--- src/rtl/fifo_rd_packer.sv ---
// Read-side FIFO consumer: pops DSIZE-bit entries and packs PACK of them into one
// valid/ready output word, with a flush path that emits a partial word plus lane-keep mask.
module fifo_rd_packer #(
  parameter int DSIZE = 8,
  parameter int PACK  = 4,
  parameter int CW    = 5
) (
  input  logic                  rd_clk,
  input  logic                  rd_rst,
  input  logic                  rd_empty,
  input  logic [DSIZE-1:0]      rd_data,
  output logic                  rd_inc,
  output logic [PACK*DSIZE-1:0] out_data,
  output logic [PACK-1:0]       out_keep,
  output logic                  out_valid,
  input  logic                  out_ready,
  input  logic                  flush,
  output logic                  flush_done,
  output logic                  busy
);

  typedef enum logic [1:0] {
    FILL       = 2'd0,
    FLUSH_WAIT = 2'd1,
    FLUSH_EMIT = 2'd2
  } state_t;

  localparam logic [CW-1:0] PACK_CNT = CW'(PACK);

  state_t                 state;
  state_t                 state_nxt;
  logic [CW-1:0]          cnt;
  logic                   inflight;
  logic [PACK*DSIZE-1:0]  assembly;
  logic [CW-1:0]          pending;
  logic [PACK-1:0]        part_keep;
  logic                   out_free;
  logic                   do_xfer;
  logic                   do_emit;
  logic                   done_nxt;

  // Entries already captured plus the one whose data arrives next cycle.
  assign pending  = cnt + {{(CW-1){1'b0}}, inflight};
  assign out_free = !out_valid || out_ready;
  assign do_xfer  = (cnt == PACK_CNT) && out_free;
  assign do_emit  = (state == FLUSH_EMIT) && out_free;

  assign rd_inc = rd_rst && (state == FILL) && !rd_empty && (pending < PACK_CNT) && !flush;
  assign busy   = (state != FILL) || (cnt != '0) || inflight;

  always_comb begin
    part_keep = '0;
    for (int i = 0; i < PACK; i++) begin
      part_keep[i] = (CW'(i) < cnt);
    end
  end

  always_comb begin
    state_nxt = state;
    done_nxt  = 1'b0;
    case (state)
      FILL: begin
        if (flush) state_nxt = FLUSH_WAIT;
      end
      FLUSH_WAIT: begin
        // A full word drains through the normal transfer before the flush decision.
        if (!inflight && cnt != PACK_CNT) begin
          if (cnt == '0) begin
            done_nxt  = 1'b1;
            state_nxt = FILL;
          end else begin
            state_nxt = FLUSH_EMIT;
          end
        end
      end
      FLUSH_EMIT: begin
        if (out_free) begin
          done_nxt  = 1'b1;
          state_nxt = FILL;
        end
      end
      default: state_nxt = FILL;
    endcase
  end

  always_ff @(posedge rd_clk or negedge rd_rst) begin
    if (!rd_rst) state <= FILL;
    else         state <= state_nxt;
  end

  always_ff @(posedge rd_clk or negedge rd_rst) begin
    if (!rd_rst) begin
      cnt        <= '0;
      inflight   <= 1'b0;
      assembly   <= '0;
      out_data   <= '0;
      out_keep   <= '0;
      out_valid  <= 1'b0;
      flush_done <= 1'b0;
    end else begin
      inflight   <= rd_inc;
      flush_done <= done_nxt;
      if (out_valid && out_ready) out_valid <= 1'b0;
      // Transfer, emit and capture are mutually exclusive: a full or flushing word has nothing in flight.
      if (do_xfer) begin
        out_data  <= assembly;
        out_keep  <= '1;
        out_valid <= 1'b1;
        cnt       <= '0;
        assembly  <= '0;
      end else if (do_emit) begin
        out_data  <= assembly;
        out_keep  <= part_keep;
        out_valid <= 1'b1;
        cnt       <= '0;
        assembly  <= '0;
      end else if (inflight) begin
        for (int i = 0; i < PACK; i++) begin
          if (cnt == CW'(i)) assembly[i*DSIZE +: DSIZE] <= rd_data;
        end
        cnt <= cnt + 1'b1;
      end
    end
  end

endmodule

--- config.mk ---
export PLATFORM = asap7
export DESIGN_NAME = fifo_rd_packer
export DESIGN_NICKNAME = d
export VERILOG_FILES = /design/src/rtl/fifo_rd_packer.sv
export SDC_FILE = /design/constraint.sdc
export NUM_CORES = 1
export LEC_CHECK = 0
export BUFFER_PORTS_ARGS = -buffer_cell BUFx2_ASAP7_75t_R
export CAP_MARGIN = 20
export CORE_ASPECT_RATIO = 1.75
export CORE_UTILIZATION = 36
export CORNER = WC
export CTS_CLUSTER_SIZE = 8
export DETAILED_ROUTE_END_ITERATION = 16
export GPL_TIMING_DRIVEN = 0
export PLACE_DENSITY = 0.64
export SYNTH_ARGS = -nofsm -noshare
export SYNTH_HDL_FRONTEND = slang
export SYNTH_SLANG_ARGS = --single-unit
export TNS_END_PERCENT = 10
--- constraint.sdc ---
# times in ps, capacitances in fF
create_clock -name rd_clk -period 340 [get_ports rd_clk]
set_input_delay 51 -clock rd_clk [delete_from_list [all_inputs] [get_ports rd_clk]]
set_output_delay 51 -clock rd_clk [all_outputs]
set_load 5 [all_outputs]
--- asap7_excerpts/config.mk ---
# From asap7/config.mk (excerpt)
# The design's config.mk overrides what is set with ?=.
export DONT_USE_CELLS          = *x1p*_ASAP7* *xp*_ASAP7*
export DONT_USE_CELLS          += SDF* ICG*
export IO_PLACER_H             ?= M4
export IO_PLACER_V             ?= M5
export MIN_ROUTING_LAYER       ?= M2
export MIN_CLK_ROUTING_LAYER   ?= M4
export MAX_ROUTING_LAYER       ?= M7
--- asap7_excerpts/tech.lef ---
# From asap7/lef/asap7_tech_1x_201209.lef (excerpt)
LAYER M1
  TYPE ROUTING ;
  DIRECTION VERTICAL ;
  PITCH 0.036 ;
  WIDTH 0.018 ;
END M1
LAYER M2
  TYPE ROUTING ;
  DIRECTION HORIZONTAL ;
  WIDTH 0.018 ;
  PITCH 0.045 0.036 ;
END M2
LAYER M3
  TYPE ROUTING ;
  DIRECTION VERTICAL ;
  PITCH 0.036 ;
  WIDTH 0.018 ;
END M3
LAYER M4
  TYPE ROUTING ;
  DIRECTION HORIZONTAL ;
  PITCH 0.048 ;
  WIDTH 0.024 ;
END M4
LAYER M5
  TYPE ROUTING ;
  DIRECTION VERTICAL ;
  PITCH 0.048 ;
  WIDTH 0.024 ;
END M5
LAYER M6
  TYPE ROUTING ;
  DIRECTION HORIZONTAL ;
  PITCH 0.064 ;
  WIDTH 0.032 ;
END M6
LAYER M7
  TYPE ROUTING ;
  DIRECTION VERTICAL ;
  PITCH 0.064 ;
  WIDTH 0.032 ;
  TYPE ROUTING ;
  DIRECTION VERTICAL ;
END M7
# From asap7/lef/asap7sc7p5t_28_R_1x_220121a.lef (excerpt)
SITE asap7sc7p5t
  CLASS CORE ;
  SIZE 0.054 BY 0.270 ;
END asap7sc7p5t
--- asap7_excerpts/setRC.tcl ---
# From asap7/setRC.tcl (excerpt)
# kohm/um and fF/um, for estimates until the routed wires are extracted.
set_layer_rc -layer M2 -resistance 4.62311E-02 -capacitance 1.84542E-01
set_layer_rc -layer M3 -resistance 3.63251E-02 -capacitance 1.53955E-01
set_layer_rc -layer M4 -resistance 2.03083E-02 -capacitance 1.89434E-01
set_layer_rc -layer M5 -resistance 1.93005E-02 -capacitance 1.71593E-01
set_layer_rc -layer M6 -resistance 1.18619E-02 -capacitance 1.76146E-01
set_layer_rc -layer M7 -resistance 1.25311E-02 -capacitance 1.47030E-01
set_wire_rc -signal -resistance 3.23151E-02 -capacitance 1.73323E-01
set_wire_rc -clock -resistance 5.13971E-02 -capacitance 1.44549E-01
--- asap7_excerpts/cells.lib ---
/* An excerpt, not the whole library; the values are those that the flow read. It holds, for a
   selection of cell families, the type with the most total area after synthesis of the first run.
   Some cells of the worst setup path after synthesis of the first run are included. Some of that
   path's arcs have their delay table, in full. Further tables are examples, with their first few
   index points only. All files have the units and conditions of the first. Other cells, attributes
   and tables are omitted. */
/* asap7/lib/NLDM/asap7sc7p5t_AO_RVT_SS_nldm_211120.lib.gz */
library (asap7sc7p5t_AO_RVT_SS_nldm_211120) {
  delay_model : table_lookup;
  capacitive_load_unit (1,ff);
  leakage_power_unit : "1pW";
  time_unit : "1ps";
  voltage_unit : "1V";
  nom_temperature : 100;
  nom_voltage : 0.63;
  operating_conditions (PVT_0P63V_100C) {
    process : 1;
    temperature : 100;
    voltage : 0.63;
  }
  cell (AOI21x1_ASAP7_75t_R) {
    area : 0.11664;
    leakage_power () {
      value : 1808.77;
    }
    pin (Y) {
      direction : output;
      function : "(!A1 * !B) + (!A2 * !B)";
    }
    pin (A1) {
      direction : input;
      capacitance : 1.02945;
    }
    pin (A2) {
      direction : input;
      capacitance : 0.885352;
    }
    pin (B) {
      direction : input;
      capacitance : 1.06635;
    }
  }
}
/* asap7/lib/NLDM/asap7sc7p5t_INVBUF_RVT_SS_nldm_220122.lib.gz */
library (asap7sc7p5t_INVBUF_RVT_SS_nldm_211120) {
  lu_table_template (delay_template_7x7_x1) {
    variable_1 : input_net_transition;
    variable_2 : total_output_net_capacitance;
  }
  cell (BUFx6f_ASAP7_75t_R) {
    area : 0.1458;
    leakage_power () {
      value : 5657.71;
    }
    pin (Y) {
      direction : output;
      function : "A";
      timing () {
        related_pin : "A";
        timing_sense : positive_unate;
        timing_type : combinational;
        cell_rise (delay_template_7x7_x1) {
          index_1 ("5, 10, 20, 40, 80, 160, 320");
          index_2 ("2.88, 5.76, 11.52, 23.04, 46.08, 92.16, 184.32");
          values ( \
            "20.5335, 24.3213, 31.0418, 43.7513, 68.6791, 118.332, 217.476", \
            "22.4354, 26.2877, 32.9521, 45.683, 70.6435, 120.283, 219.439", \
            "26.0903, 29.8465, 36.5101, 49.2132, 74.2049, 123.891, 223.056", \
            "32.6793, 36.4116, 43.1712, 55.8653, 80.8319, 130.511, 229.672", \
            "41.9632, 45.89, 52.7456, 65.4894, 90.5078, 140.126, 239.295", \
            "55.0518, 59.2984, 66.3618, 79.146, 104.113, 153.693, 252.871", \
            "72.2747, 77.3622, 84.9622, 97.9026, 122.668, 172.183, 271.924" \
          );
        }
      }
    }
    pin (A) {
      direction : input;
      capacitance : 1.11924;
    }
  }
}
/* asap7/lib/NLDM/asap7sc7p5t_SEQ_RVT_SS_nldm_220123.lib */
library (asap7sc7p5t_SEQ_RVT_SS_nldm_220123) {
  lu_table_template (delay_template_7x7) {
    variable_1 : input_net_transition;
    variable_2 : total_output_net_capacitance;
  }
  power_lut_template (passive_power_template_7x1) {
    variable_1 : input_transition_time;
  }
  cell (DFFASRHQNx1_ASAP7_75t_R) {
    area : 0.37908;
    leakage_power () {
      value : 4004.39;
    }
    pin (QN) {
      direction : output;
      function : "IQN";
      timing () {
        related_pin : "CLK";
        timing_sense : non_unate;
        timing_type : rising_edge;
        cell_fall (delay_template_7x7) {
          index_1 ("5, 10, 20, 40, 80, 160, 320");
          index_2 ("0.72, 1.44, 2.88, 5.76, 11.52, 23.04, 46.08");
          values ( \
            "80.3453, 89.6984, 103.894, 124.444, 157.11, 215.258, 327.35", \
            "82.1774, 91.5516, 105.75, 126.286, 158.988, 217.08, 329.112", \
            "85.879, 95.2297, 109.433, 129.978, 162.66, 220.817, 332.963", \
            "92.7843, 102.134, 116.347, 136.878, 169.595, 227.733, 339.94", \
            "103.8, 113.186, 127.4, 147.952, 180.674, 238.76, 350.848", \
            "119.48, 128.851, 143.06, 163.615, 196.357, 254.443, 366.515", \
            "141.763, 151.05, 165.217, 185.76, 218.484, 276.574, 388.898" \
          );
        }
      }
    }
    pin (CLK) {
      direction : input;
      capacitance : 0.433982;
      internal_power () {
        when : "(!D * !RESETN * !SETN * !QN)";
        rise_power (passive_power_template_7x1) {
          index_1 ("5, 10");
          values ( \
            "0.212268, 0.210696" \
          );
        }
      }
    }
    pin (D) {
      direction : input;
      capacitance : 0.527811;
    }
    pin (RESETN) {
      direction : input;
      capacitance : 0.704025;
    }
    pin (SETN) {
      direction : input;
      capacitance : 1.02641;
    }
    ff (IQN,IQNN) {
      clear : "!SETN";
      clocked_on : "CLK";
      next_state : "!D";
      preset : "!RESETN";
    }
  }
}
/* asap7/lib/NLDM/asap7sc7p5t_SIMPLE_RVT_SS_nldm_211120.lib.gz */
library (asap7sc7p5t_SIMPLE_RVT_SS_nldm_211120) {
  lu_table_template (delay_template_7x7_x1) {
    variable_1 : input_net_transition;
    variable_2 : total_output_net_capacitance;
  }
  cell (NAND2x1_ASAP7_75t_R) {
    area : 0.08748;
    pin (Y) {
      direction : output;
      function : "(!A) + (!B)";
      timing () {
        related_pin : "B";
        timing_sense : negative_unate;
        timing_type : combinational;
        cell_rise (delay_template_7x7_x1) {
          index_1 ("5, 10, 20, 40, 80, 160, 320");
          index_2 ("0.72, 1.44, 2.88, 5.76, 11.52, 23.04, 46.08");
          values ( \
            "12.3744, 17.2705, 26.6898, 45.2205, 82.0822, 155.694, 302.851", \
            "13.9611, 18.9133, 28.3629, 46.9443, 83.8282, 157.491, 304.64", \
            "17.548, 22.3197, 31.8669, 50.5575, 87.4359, 161.049, 308.168", \
            "23.1055, 29.3877, 39.2225, 57.8283, 94.6082, 168.332, 315.63", \
            "30.7731, 39.3122, 52.6255, 72.7843, 109.539, 182.741, 330.503", \
            "41.2719, 53.0757, 71.5333, 99.1841, 140.36, 213.306, 360.3", \
            "56.4957, 71.9807, 96.7436, 134.789, 192.036, 275.345, 422.132" \
          );
        }
      }
    }
    pin (A) {
      direction : input;
      capacitance : 0.924899;
    }
    pin (B) {
      direction : input;
      capacitance : 0.924444;
    }
  }
}
Word-level counts from Yosys, hierarchy flattened
Index checks and enable logic that the tools add are counted.
{"block": "op_classes", "n_addsub": 2, "magnitude_cmp": 5, "eq_ne": 10, "mux": 26, "n_reduce_logical": 31}
{"cell": "$mux 32", "count": 5}
{"cell": "$mux 8", "count": 4}
{"cell": "$reduce_bool 3->1", "count": 6}
{"cell": "$mux 5", "count": 3}
{"cell": "$eq 5x2->1 const B", "count": 2}
{"cell": "$lt 1x5->1 const A", "count": 2}
{"cell": "$lt 2x5->1 const A", "count": 2}
{"cell": "$logic_and 1x1->1", "count": 8}
{"cell": "$mux 2", "count": 4}
{"cell": "$mux 4", "count": 2}
{"cell": "$reduce_and 2->1", "count": 4}
{"cell": "$mux 1", "count": 6}
{"cell": "$ne 2x2->1 const B", "count": 3}
{"cell": "$pmux 2 s3", "count": 1}
{"cell": "$add 5x1->5", "count": 1}
{"cell": "$add 5x1->5 const B", "count": 1}
{"cell": "$eq 5x1->1 const B", "count": 1}
{"cell": "$eq 5x3->1 const B", "count": 1}
{"cell": "$logic_not 5->1", "count": 1}
{"cell": "$lt 5x3->1 const B", "count": 1}
{"cell": "$ne 5x3->1 const B", "count": 1}
{"cell": "$reduce_bool 5->1", "count": 1}
{"cell": "$logic_not 1->1", "count": 4}
{"cell": "$reduce_bool 2->1", "count": 2}
{"cell": "other kinds (6)", "count": 8}
{"block": "word_totals", "register_bits": 78, "inputBits": 13, "output_inout_bits": 40, "word_cells": 85}

Longest topological paths before layout
Gate-level depths: netlist of the first run.
{"block": "depth", "ltp_word": 5, "mapped_depth": 8, "ltp_nobuf": 4}

Worst setup path after synthesis of the first run
Ideal clock, no wire load.
{"block": "synth_path", "path_kind": "register to register", "from": "register cnt[1]", "to": "register assembly[29]", "setup_time_ps": 32.4, "arrival_ps": 364.8, "t_required_ps": 307.6, "setup_slack_ps": -57.3, "stages_incl_launch_ff": 8, "path_buffers": 3, "synth_period_minus_slack_ps": 397.3, "path_cell_list": "DFFASRHQNx1 -> OR3x1 -> OR2x2 -> BUFx6f -> BUFx6f -> NAND2x1 -> OA211x2 -> BUFx6f"}
{"block": "synth_via", "elab_chain_len": 4, "elab_cells_between_ends": 7, "classes_between": "eq/ne (2); mux (1); reduce/logical (4)"}
{"element": "from (decl)", "line": "32", "rtl": "logic [CW-1:0] cnt;"}
{"element": "from (signal assigned)", "line": "121", "rtl": "cnt <= cnt + 1'b1;"}
{"element": "$eq 5x3->1", "line": "45", "rtl": "assign do_xfer = (cnt == PACK_CNT) && out_free;"}
{"element": "$logic_and 1x1->1", "line": "45"}
{"element": "$reduce_bool 3->1 (no line)"}
{"element": "$reduce_and 2->1 (no line)"}
{"element": "to (signal, indexed assignment)", "line": "119", "rtl": "if (cnt == CW'(i)) assembly[i*DSIZE +: DSIZE] <= rd_data;"}
{"element": "to (decl)", "line": "34", "rtl": "logic [PACK*DSIZE-1:0] assembly;"}
Parallel ways exist; a longest one is shown, timed or not.
A chain may end at the register's enable or synchronous reset.

Worst setup path in the final report of the first run
{"block": "layout_path", "from": "register cnt[0]", "to": "output rd_inc"}
{"block": "layout_via", "elab_chain_len": 4}
{"element": "$add 5x1->5", "line": "43", "rtl": "assign pending = cnt + {{(CW-1){1'b0}}, inflight};"}
{"element": "$lt 5x3->1", "line": "48", "rtl": "assign rd_inc = rd_rst && (state == FILL) && !rd_empty && (pending < PACK_CNT) && !flush;"}
{"element": "$logic_and 1x1->1 (2 in a row)", "line": "48"}
{"element": "to (decl)", "line": "12", "rtl": "output logic rd_inc,"}
No other way between the ends.

Cells and area after synthesis of the first run, for the excerpt's cell types
{"cell": "DFFASRHQNx1", "count": 78, "total_area_um2": 29.568}
{"cell": "BUFx6f", "count": 41, "total_area_um2": 5.978}
{"cell": "AOI21x1", "count": 36, "total_area_um2": 4.199}
{"cell": "NAND2x1", "count": 35, "total_area_um2": 3.062}
{"cell": "other types (21)", "count": 171, "total_area_um2": 14.361}
{"cell": "all cells", "count": 361, "total_area_um2": 57.168}

Cell delays on the worst setup path before layout of the first run
Ideal clock, no wire load.
{"block": "synth_path_start", "path_kind": "register to register", "launch_clock_arrival_ps": 0.0}
{"cell": "DFFASRHQNx1", "pins": "CLK -> QN", "edges": "rise -> fall", "input_transition_ps": 0.0, "fanout": 8, "output_load_fF": 4.21, "cell_delay_ps": 111.5}
{"cell": "OR3x1", "pins": "B -> Y", "edges": "fall -> fall", "input_transition_ps": 72.5, "fanout": 4, "output_load_fF": 2.38, "cell_delay_ps": 67.8}
{"cell": "OR2x2", "pins": "A -> Y", "edges": "fall -> fall", "input_transition_ps": 36.3, "fanout": 1, "output_load_fF": 1.12, "cell_delay_ps": 42.2}
{"cell": "BUFx6f", "pins": "A -> Y", "edges": "fall -> fall", "input_transition_ps": 16.5, "fanout": 7, "output_load_fF": 6.66, "cell_delay_ps": 31.8}
{"cell": "BUFx6f", "pins": "A -> Y", "edges": "fall -> fall", "input_transition_ps": 18.5, "fanout": 10, "output_load_fF": 5.70, "cell_delay_ps": 31.6}
{"cell": "NAND2x1", "pins": "B -> Y", "edges": "fall -> rise", "input_transition_ps": 16.9, "fanout": 1, "output_load_fF": 0.36, "cell_delay_ps": 14.1}
{"cell": "OA211x2", "pins": "B -> Y", "edges": "rise -> rise", "input_transition_ps": 24.5, "fanout": 1, "output_load_fF": 1.12, "cell_delay_ps": 42.6}
{"cell": "BUFx6f", "pins": "A -> Y", "edges": "rise -> rise", "input_transition_ps": 20.3, "fanout": 1, "output_load_fF": 0.53, "cell_delay_ps": 23.1}
{"block": "synth_capture", "arrival_ps": 364.8, "t_required_ps": 307.6, "setup_slack_ps": -57.3}

==> run_results.csv, run 1 <==
group,metric,value,unit
logic_synthesis,synth-seq-area-share,51.7,%
grt,busiest_layer,"M3",
logic_synthesis,synth-main-ff-cell,"DFFASRHQNx1",
clocking,clk_pin_slew,41,ps
timing,clock.fmax,2.14,GHz
critical_path,cp-end-kind,"primary output",
final_layout,antennaDiodeCount,0,
place,numPortBuffers,52,
clocking,cts_tree,"built",
logic_synthesis,yosysUniqueCellTypes,25,
pwr,powerDensity,16500,nW/um2
clocking,clockBufferDepth,2,
timing,finalHoldViolCount,0,
routing,wl_per_cell,1.78,um
critical_path,worstPathRequired,289,ps
logic_synthesis,postSynth.asyncResetShare,100,%
timing,fin_setup_tns,-6513,ps
worst_hold_path,min_path_type,"primary input to asynchronous set/reset pin",
logic_synthesis,postSynthCellCount,361,
logic_synthesis,ys_ff_latch,78,
clocking,cts.sinks,78,
final_layout,layout-drive-gt1-share,40.1,%
grt,track_usage,6.96,%
floorplan,dieHeight,18.7,um
logic_synthesis,synth_area_leaders,"DFFASRHQNx1 52%, BUFx6f 10%, AOI21x1 7.3%",
timing,period_share,137,%
place,dpl.hpwl,852,um
clocking,clkLatencyLatePin,95,ps
grt,use_m4,1.68,%
pwr,vdd_drop_max,4.84,mV
final_layout,final_cells,666,
routing,dr.pass1.iters,4,
clocking,clk_root_buffer_cell,"BUFx4",
timing,fin_hold_ws,3.51,ps
critical_path,rr_worst_depth,9,
final_layout,multi_input_area,18.7,um2
grt,overflow,0,
final_layout,nNetsFinal,552,
grt,grt_max_degree,38,
timing,slew_headroom,56.0,%
timing,setup_violations,77,
logic_synthesis,synth_most_common_cell,"DFFASRHQNx1",
floorplan,top_level_ports,53,
job,cap_violations,0,
timing,worst_pin_slew,141,ps
routing,wl,1180,um
logic_synthesis,yosys_warnings,1,
grt,first_global_vias,3641,
logic_synthesis,synth_top_area_share,51.7,%
logic_synthesis,synth_area,57.2,um2
run_status,violations,"negative setup slack",
logic_synthesis,synth.avg_cell_area,0.158,um2
timing,period_minus_slack,467,ps
timing,drv_slew,0,
critical_path,r2r_start,"cnt[2]$_DFFE_PN0P_",
routing,drc,0,
place,placedCellCount,614,
final_layout,seq_area,29.6,um2
run_status,status,"finished with violations",
grt,grt_pass1_wl,1890,um
timing,layout_setup_ws,-127,ps
grt,use_m2,13.3,%
critical_path,cp.arrival,416,ps
critical_path,rrSetupSlack,-104,ps
critical_path,crit_path_start_kind,"flop",
timing,rsz0062_at_grt,"true",
pwr,total_leakage_power,0.902,uW
logic_synthesis,synth.largest_area_cell,"DFFASRHQNx1",
final_layout,fill_cells,781,
timing,clock_skew,8.48,ps
grt,use_m3,16.2,%
clocking,cts_buffers,9,
floorplan,core_area,156,um2
routing,ant_nets,0,
routing,drt_iter0_drc,64,
routing,vias,3751,
floorplan,rows,61,
place,place_congestion,0.515,
critical_path,rr_endpoint,"assembly[6]$_DFFE_PN0P_",
floorplan,dieArea,215,um2
logic_synthesis,yosys-top-cells-count,"78 x DFFASRHQNx1, 45 x INVx1, 41 x BUFx6f",
floorplan,initial_core_util,36.7,%
floorplan,die_w,11.5,um
routing,vias_per_cell,5.63,
critical_path,path_max_fanout,4,
final_layout,syn_to_final_growth,31.2,%
critical_path,path_class,"flop to primary output",
clocking,htree_levels,3,
==> layer usage <==
metal  routed length [um]  vias up
M7                      0        -
M6                      0        0
M5                     39        2
M4                     63       40
M3                    683      161
M2                    398     2117
M1                      -     1431
==> worst max-delay path: stages, from the launching register on <==
cell         delay, ps
DFFASRHQNx1         92
BUFx3               37
OR4x1               65
OR2x2               43
NOR2x1              16
OA21x2              36
BUFx6f              29
==> cells in the final DEF, fill, tap and decap left out, types with 8 or more instances in the layout <==
cell type	instances
AOI21x1	36
BUFx4	11
NAND2x1	32
BUFx12f	8
TIEHIx1	78
OA211x2	33
AND3x1	38
DFFASRHQNx1	78
BUFx3	15
BUFx2	78
INVx1	45
BUFx6f	44
==> stage by stage <==
stage	util (%)	total power [uW]	worst slack, ps	area (um2)
2_1_floorplan	-	923	-53.2	61.1
3_3_place_gp	44.0	1040	-195	68.5
3_5_place_dp	44.4	1050	-74.6	69.1
4_1_cts	47.6	1230	-127	74.1
5_1_grt	48.2	1280	-141	75.0
6_report	48.2	1240	-127	75.0
==> registers in the layout, summed over array words and instances (netlist names) <==
signal	flops
inflight	1
out_data	32
flush_done	1
cnt	5
out_keep	4
out_valid	1
state	2
assembly	32
==> layout make-up <==
| class | count | share of cell area [%] |
|---|---|---|
| Buffer | 56 | 11.2 |
| Tap cell | 122 | 4.74 |
| Multi-Input combinational cell | 178 | 24.9 |
| Tie cell | 78 | 4.55 |
| Sequential cell | 78 | 39.4 |
| Clock buffer | 11 | 1.56 |
| Timing Repair Buffer | 93 | 10.4 |
| Inverter | 45 | 2.62 |
| Clock inverter | 5 | 0.544 |
==> kinds of logic after synthesis <==
| logic type | Yosys count | synth area share (%) |
|---|---|---|
| buffers and inverters | 104 | 16.6 |
| and+or+nand+nor | 98 | 15.4 |
| AOI/OAI and AO/OA | 79 | 15.9 |
| DFF | 78 | 51.7 |
| xor gates and xnor gates | 1 | 0.281 |
| other | 1 | 0.0765 |
==> worst max-delay path by stage <==
| stage | start | to | slack [ps] | cells past startpoint |
|---|---|---|---|---|
| after floorplan | inflight$_DFF_PN0_ | assembly[29]$_DFFE_PN0P_ | -53 | 8 |
| after global placement | rd_rst | rd_inc | -195 | 4 |
| after detailed placement | cnt[1]$_DFFE_PN0P_ | out_data[1]$_DFFE_PN0P_ | -75 | 6 |
| after CTS | cnt[0]$_DFFE_PN0P_ | rd_inc | -127 | 6 |
| after global routing | cnt[0]$_DFFE_PN0P_ | rd_inc | -141 | 6 |
| final | cnt[0]$_DFFE_PN0P_ | rd_inc | -127 | 6 |
==> where the power goes <==
group          leakage [uW]  switching (uW)  internal, uW  total (uW)
combinational         0.701             337           366         703
sequential            0.175            68.8           333         401
clock                0.0255            77.3          52.8         130
==> timing repair <==
| action | in CTS | in global routing |
|---|---|---|
| gates cloned | 4 | 1 |
| pin swaps | 26 | 7 |
| hold endpoints to repair | 22 | 0 |
| endpoints found under the setup margin | 75 | 75 |
| gates resized for setup | 34 | 9 |
| hold buffers | 3 | 0 |
| setup buffers | 21 | 11 |
No activity file was read; power rests on OpenSTA's default activity.
==> run 2: changes to the inputs <==
--- a/config.mk
+++ b/config.mk
@@ -10,6 +10,7 @@
 export CORE_ASPECT_RATIO = 1.75
 export CORE_UTILIZATION = 36
 export CORNER = WC
+export CTS_BUF_LIST = BUFx8_ASAP7_75t_R
 export CTS_CLUSTER_SIZE = 8
 export DETAILED_ROUTE_END_ITERATION = 16
 export GPL_TIMING_DRIVEN = 0
==> run 2 against run 1 <==
The run still ends with negative setup slack unresolved. Die area is the same. Worst setup slack gained 25 ps. Clock skew shrank 3.3 ps. Hold slack gained 1.3 ps. First-iteration DRC count grew 42%. Register-to-register slack gained 16 ps. Core utilization shrank 0.18 points. Global-route usage shrank 0.065 points.
==> run_results.csv, run 2 (synthesized netlist as in run 1, its figures left out) <==
group,metric,value,unit
place,placedCellCount,614,
final_layout,syn_to_final_growth,30.7,%
routing,wl_m2,396,um
clocking,htree_levels,3,
clocking,cts.sinks,78,
final_layout,final_cell_mix,"78 x DFFASRHQNx1, 78 x TIEHIx1, 72 x BUFx2, 46 x INVx1, 42 x BUFx6f",
clocking,cts_tree,"built",
timing,period_minus_slack,442,ps
critical_path,r2r_start,"cnt[2]$_DFFE_PN0P_",
place,dpl.hpwl,852,um
critical_path,critPathMaxStageDelay,87,ps
critical_path,cp-end-kind,"primary output",
pwr,total_leakage_power,0.891,uW
critical_path,cp.arrival,391,ps
critical_path,worstPathRequired,289,ps
routing,wl,1180,um
timing,layout_setup_ws,-102,ps
critical_path,path_class,"flop to primary output",
final_layout,reg_top3,"assembly: 32 flops, out_data: 32 flops, cnt: 5 flops",
clocking,clk_pin_slew,26,ps
critical_path,rr_endpoint,"assembly[8]$_DFFE_PN0P_",
floorplan,die_w,11.5,um
floorplan,rows,61,
grt,grt_pass1_wl,1870,um
clocking,cts_buffers,9,
clocking,clockBufferDepth,2,
timing,setup_violations,76,
critical_path,crit_path_start_kind,"flop",
critical_path,rrSetupSlack,-88,ps
place,place_congestion,0.515,
routing,vias,3746,
critical_path,cp_slowest_cell,"DFFASRHQNx1",
run_status,violations,"negative setup slack",
routing,vias_per_cell,5.73,
clocking,clk_root_buffer_cell,"BUFx8",
grt,overflow,0,
routing,wl_m3,678,um
routing,wl_per_cell,1.81,um
pwr,powerDensity,16900,nW/um2
floorplan,dieArea,215,um2
final_layout,fill_cells,780,
place,place_ws,-74.6,ps
floorplan,initial_core_util,36.7,%
critical_path,path_max_fanout,4,
final_layout,final_cells,654,
floorplan,dieHeight,18.7,um
timing,rsz0062_at_grt,"true",
clocking,clkLatencyLatePin,78,ps
pwr,p_total,1270,uW
timing,slew_headroom,52.8,%
final_layout,antennaDiodeCount,0,
timing,drv_slew,0,
pwr,vdd_drop_max,5.10,mV
critical_path,crit_start,"cnt[0]$_DFFE_PN0P_",
critical_path,rr_worst_depth,8,
timing,fin_hold_ws,4.85,ps
routing,drt_iter0_drc,91,
routing,wl_m4,69,um
critical_path,path_cells,"BUFx3, OR4x1, OR2x2, NOR2x1, OA21x2, BUFx6f",
routing,drc,0,
worst_hold_path,min_path_type,"primary input to asynchronous set/reset pin",
grt,grt_max_degree,38,
floorplan,core_area,156,um2
run_status,status,"finished with violations",
routing,dr.pass1.iters,3,
final_layout,nNetsFinal,540,
grt,first_global_vias,3612,
routing,ant_nets,0,
final_layout,layout-drive-gt1-share,38.5,%
job,cap_violations,0,
floorplan,top_level_ports,53,
timing,clock_skew,5.13,ps
timing,period_share,130,%
place,numPortBuffers,52,
place,post_dp_cell_area,69.1,um2
grt,track_usage,6.90,%
timing,finalHoldViolCount,0,
timing,clock.fmax,2.26,GHz
timing,worst_pin_slew,151,ps
final_layout,postLayoutCellArea,74.7,um2
==> run 2: changes by cell type in the layout (fill, tap and decap cells not counted), sizes merged <==
| cell | previous run | this run |
|---|---|---|
| BUF | 160 | 146 |
| INV | 50 | 51 |
| NAND2 | 36 | 37 |
==> run 2: worst max path at each step <==
stage	to	slack [ps]	depth (start not counted)
final	rd_inc	-102	6
after detailed placement	out_data[1]$_DFFE_PN0P_	-75	6
after CTS	rd_inc	-105	6
after floorplan	assembly[29]$_DFFE_PN0P_	-53	8
after global routing	rd_inc	-115	6
after global placement	rd_inc	-195	4
==> run 2: critical path: cells and delay by family, from the launching register on <==
kind	cells	cell delay (ps)
compound gates	1	36
simple gates	3	123
flops	1	87
buf+inv	2	67
==> run 2: timing repair <==
item,in CTS,in global routing
setup buffers,19,4
gates cloned,4,2
hold buffers,1,0
endpoints found under the hold margin,20,0
pin swaps,31,15
resized for setup,30,16
endpoints found under the setup margin,75,75
==> run 2: stage by stage <==
step	TNS, ps	util [%]
after floorplan	-2258	-
after global placement	-4654	44.0
after detailed placement	-4581	44.4
after CTS	-5009	47.6
after global routing	-5854	48.0
final	-4992	48.0
==> run 2: report_power, final <==
part / total (uW) / switching (uW) / leakage, uW / internal, uW
clock network: 163 / 79.3 / 0.0397 / 83.9
registers: 403 / 68.5 / 0.175 / 334
logic: 700 / 338 / 0.676 / 362
total: 1270 / 485 / 0.891 / 780
==> run 2: cell type report <==
| cell class | count | area, um2 | area share (%) |
|---|---|---|---|
| multi-input cells | 179 | 18.7 | 25.0 |
| inverters | 45 | 1.97 | 2.63 |
| flip-flops and latches | 78 | 29.6 | 39.6 |
| plain buffers | 53 | 8.09 | 10.8 |
| tie cells | 78 | 3.41 | 4.57 |
| clock buffers | 10 | 1.75 | 2.34 |
| clock inverters | 6 | 0.452 | 0.605 |
| repair buffers | 83 | 7.20 | 9.64 |
| well taps | 122 | 3.56 | 4.76 |
==> run 2: metal layers <==
metal / share of wire (%) / global-route usage [%]
M7: 0 / 0
M6: 0 / 0
M5: 3.1 / 2.59
M4: 5.8 / 1.57
M3: 57 / 16.0
M2: 34 / 13.2
==> run 3: changes to the inputs <==
--- a/config.mk
+++ b/config.mk
@@ -8,13 +8,13 @@
 export BUFFER_PORTS_ARGS = -buffer_cell BUFx2_ASAP7_75t_R
 export CAP_MARGIN = 20
 export CORE_ASPECT_RATIO = 1.75
-export CORE_UTILIZATION = 36
+export CORE_UTILIZATION = 45
 export CORNER = WC
 export CTS_BUF_LIST = BUFx8_ASAP7_75t_R
 export CTS_CLUSTER_SIZE = 8
 export DETAILED_ROUTE_END_ITERATION = 16
 export GPL_TIMING_DRIVEN = 0
-export PLACE_DENSITY = 0.64
+export PLACE_DENSITY = 0.75
 export SYNTH_ARGS = -nofsm -noshare
 export SYNTH_HDL_FRONTEND = slang
 export SYNTH_SLANG_ARGS = --single-unit
==> run 3 against run 2 <==
Largest cell class unchanged. Sequential power about the same. The run still ends with negative setup slack unresolved. Total power fell by 1.2%. Critical endpoint is now busy. Clock power fell by 9%.
==> run_results.csv, run 3 (synthesized netlist as in run 1, its figures left out) <==
group,metric,value,unit
routing,vias_per_cell,5.87,
final_layout,postLayoutCellArea,73.9,um2
timing,worst_pin_slew,158,ps
timing,period_minus_slack,444,ps
final_layout,final_cell_mix,"78 x DFFASRHQNx1, 78 x TIEHIx1, 70 x BUFx2, 46 x INVx1, 45 x BUFx6f",
grt,grt_pass1_wl,1790,um
timing,slew_headroom,50.5,%
clocking,cts_tree,"built",
pwr,switching_power,473,uW
floorplan,initial_core_util,46.2,%
critical_path,cp.arrival,393,ps
job,cap_violations,0,
floorplan,core_area,124,um2
clocking,clkLatencyLatePin,75,ps
run_status,status,"finished with violations",
place,dpl.hpwl,820,um
critical_path,cp_num_buf_inv,2,
pwr,total_leakage_power,0.889,uW
place,place_ws,-75.1,ps
pwr,combPwrFrac,55.8,%
final_layout,antennaDiodeCount,0,
timing,rsz0062_at_grt,"true",
grt,first_global_vias,3563,
floorplan,top_level_ports,53,
clocking,clk_pin_slew,22,ps
floorplan,die_w,10.5,um
clocking,cts_buffers,9,
timing,drv_slew,0,
routing,wl_per_cell,1.73,um
timing,finalHoldViolCount,0,
critical_path,worstPathRequired,289,ps
critical_path,path_max_fanout,4,
critical_path,crit_path_start_kind,"flop",
pwr,p_clk_share,11.8,%
clocking,clk_root_buffer_cell,"BUFx8",
final_layout,utilization,59.8,%
pwr,p_int,777,uW
critical_path,cp_slowest_cell,"DFFASRHQNx1",
run_status,violations,"negative setup slack",
floorplan,dieHeight,16.9,um
place,place_congestion,0.540,
critical_path,path_delay_family,"simple AND/OR/NAND/NOR gates",
final_layout,layout-drive-gt1-share,38.0,%
timing,setup_violations,77,
grt,overflow,0,
pwr,powerDensity,16900,nW/um2
pwr,p_total,1250,uW
critical_path,critPathMaxStageDelay,88,ps
clocking,clockBufferDepth,2,
critical_path,crit_top_cell,"AND3x1",
place,numPortBuffers,52,
grt,track_usage,8.03,%
grt,grt_max_degree,31,
clocking,htree_levels,3,
critical_path,path_cells,"BUFx6f, AND3x2, AND3x1, AND3x1, NAND2x1, BUFx3",
critical_path,cp-end-kind,"primary output",
routing,ant_nets,0,
routing,dr.pass1.iters,3,
routing,drc,0,
pwr,swShare,37.8,%
floorplan,dieArea,178,um2
place,post_dp_cell_area,68.7,um2
timing,clock.fmax,2.25,GHz
timing,period_share,131,%
final_layout,syn_to_final_growth,29.2,%
timing,clock_skew,4.00,ps
clocking,cts.sinks,78,
critical_path,path_class,"flop to primary output",
routing,drt_iter0_drc,109,
final_layout,nNetsFinal,543,
pwr,vdd_drop_max,5.12,mV
routing,vias,3755,
floorplan,rows,54,
pwr,power_frac_seq,32.3,%
worst_hold_path,min_path_type,"primary input to asynchronous set/reset pin",
routing,wl,1110,um
final_layout,reg_top3,"assembly: 32 flops, out_data: 32 flops, cnt: 5 flops",
timing,layout_setup_ws,-104,ps
[run 3: cell type report]
cell class / instances / area [um2]
Tap cell: 108 / 3.15
Tie cell: 78 / 3.41
Fill cell: 613 / 49.7
Clock inverter: 3 / 0.175
Timing Repair Buffer: 82 / 7.00
Sequential cell: 78 / 29.6
Buffer: 58 / 8.56
Clock buffer: 10 / 1.75
Inverter: 45 / 1.97
Multi-Input combinational cell: 178 / 18.3
[run 3: final timing paths]
path / from / endpoint / slack [ps] / depth (start not counted)
max reg2reg: cnt[0]$_DFFE_PN0P_ / assembly[2]$_DFFE_PN0P_ / -95 / 8
max in group asynchronous: rd_rst / out_data[7]$_DFFE_PN0P_ / 262 / 2
min: rd_rst / assembly[18]$_DFFE_PN0P_ / 6 / 2
min in group rd_clk: out_ready / state[1]$_DFFE_PN0P_ / 28 / 3
max: cnt[4]$_DFFE_PN0P_ / busy / -104 / 6
min reg2reg: out_data[10]$_DFFE_PN0P_ / out_data[10]$_DFFE_PN0P_ / 84 / 1
[run 3: what timing repair did]
| action | CTS | global route |
|---|---|---|
| pin swaps | 14 | 4 |
| hold buffers | 1 | 0 |
| gates cloned | 3 | 0 |
| hold endpoints to repair | 23 | 0 |
| setup buffers | 23 | 1 |
| endpoints found under the setup margin | 75 | 77 |
| gates resized for setup | 27 | 2 |
[run 3: per-stage QoR]
step	TNS, ps	instances	hold slack, ps
after global placement	-4629	598	84.1
after detailed placement	-4647	600	74.8
final	-5975	640	5.67
after floorplan	-2258	438	22.8
after global routing	-6545	640	1.55
after CTS	-5345	639	2.62
[run 3: power groups by stage]
stage	registers [uW]	clock network (uW)	logic, uW
3_3_place_gp	408	0	625
4_1_cts	404	149	696
5_1_grt	410	156	726
2_1_floorplan	399	0	524
3_5_place_dp	411	0	633
6_report	405	148	699
[run 3: layer usage]
metal  GRT usage (%)  vias up  wire, um
M2              15.8     2092       360
M5              2.72        0        36
M6                 0        0         0
M4              2.28       36        86
M3              18.1      216       622
M1                 -     1411         -
M7                 0        -         0
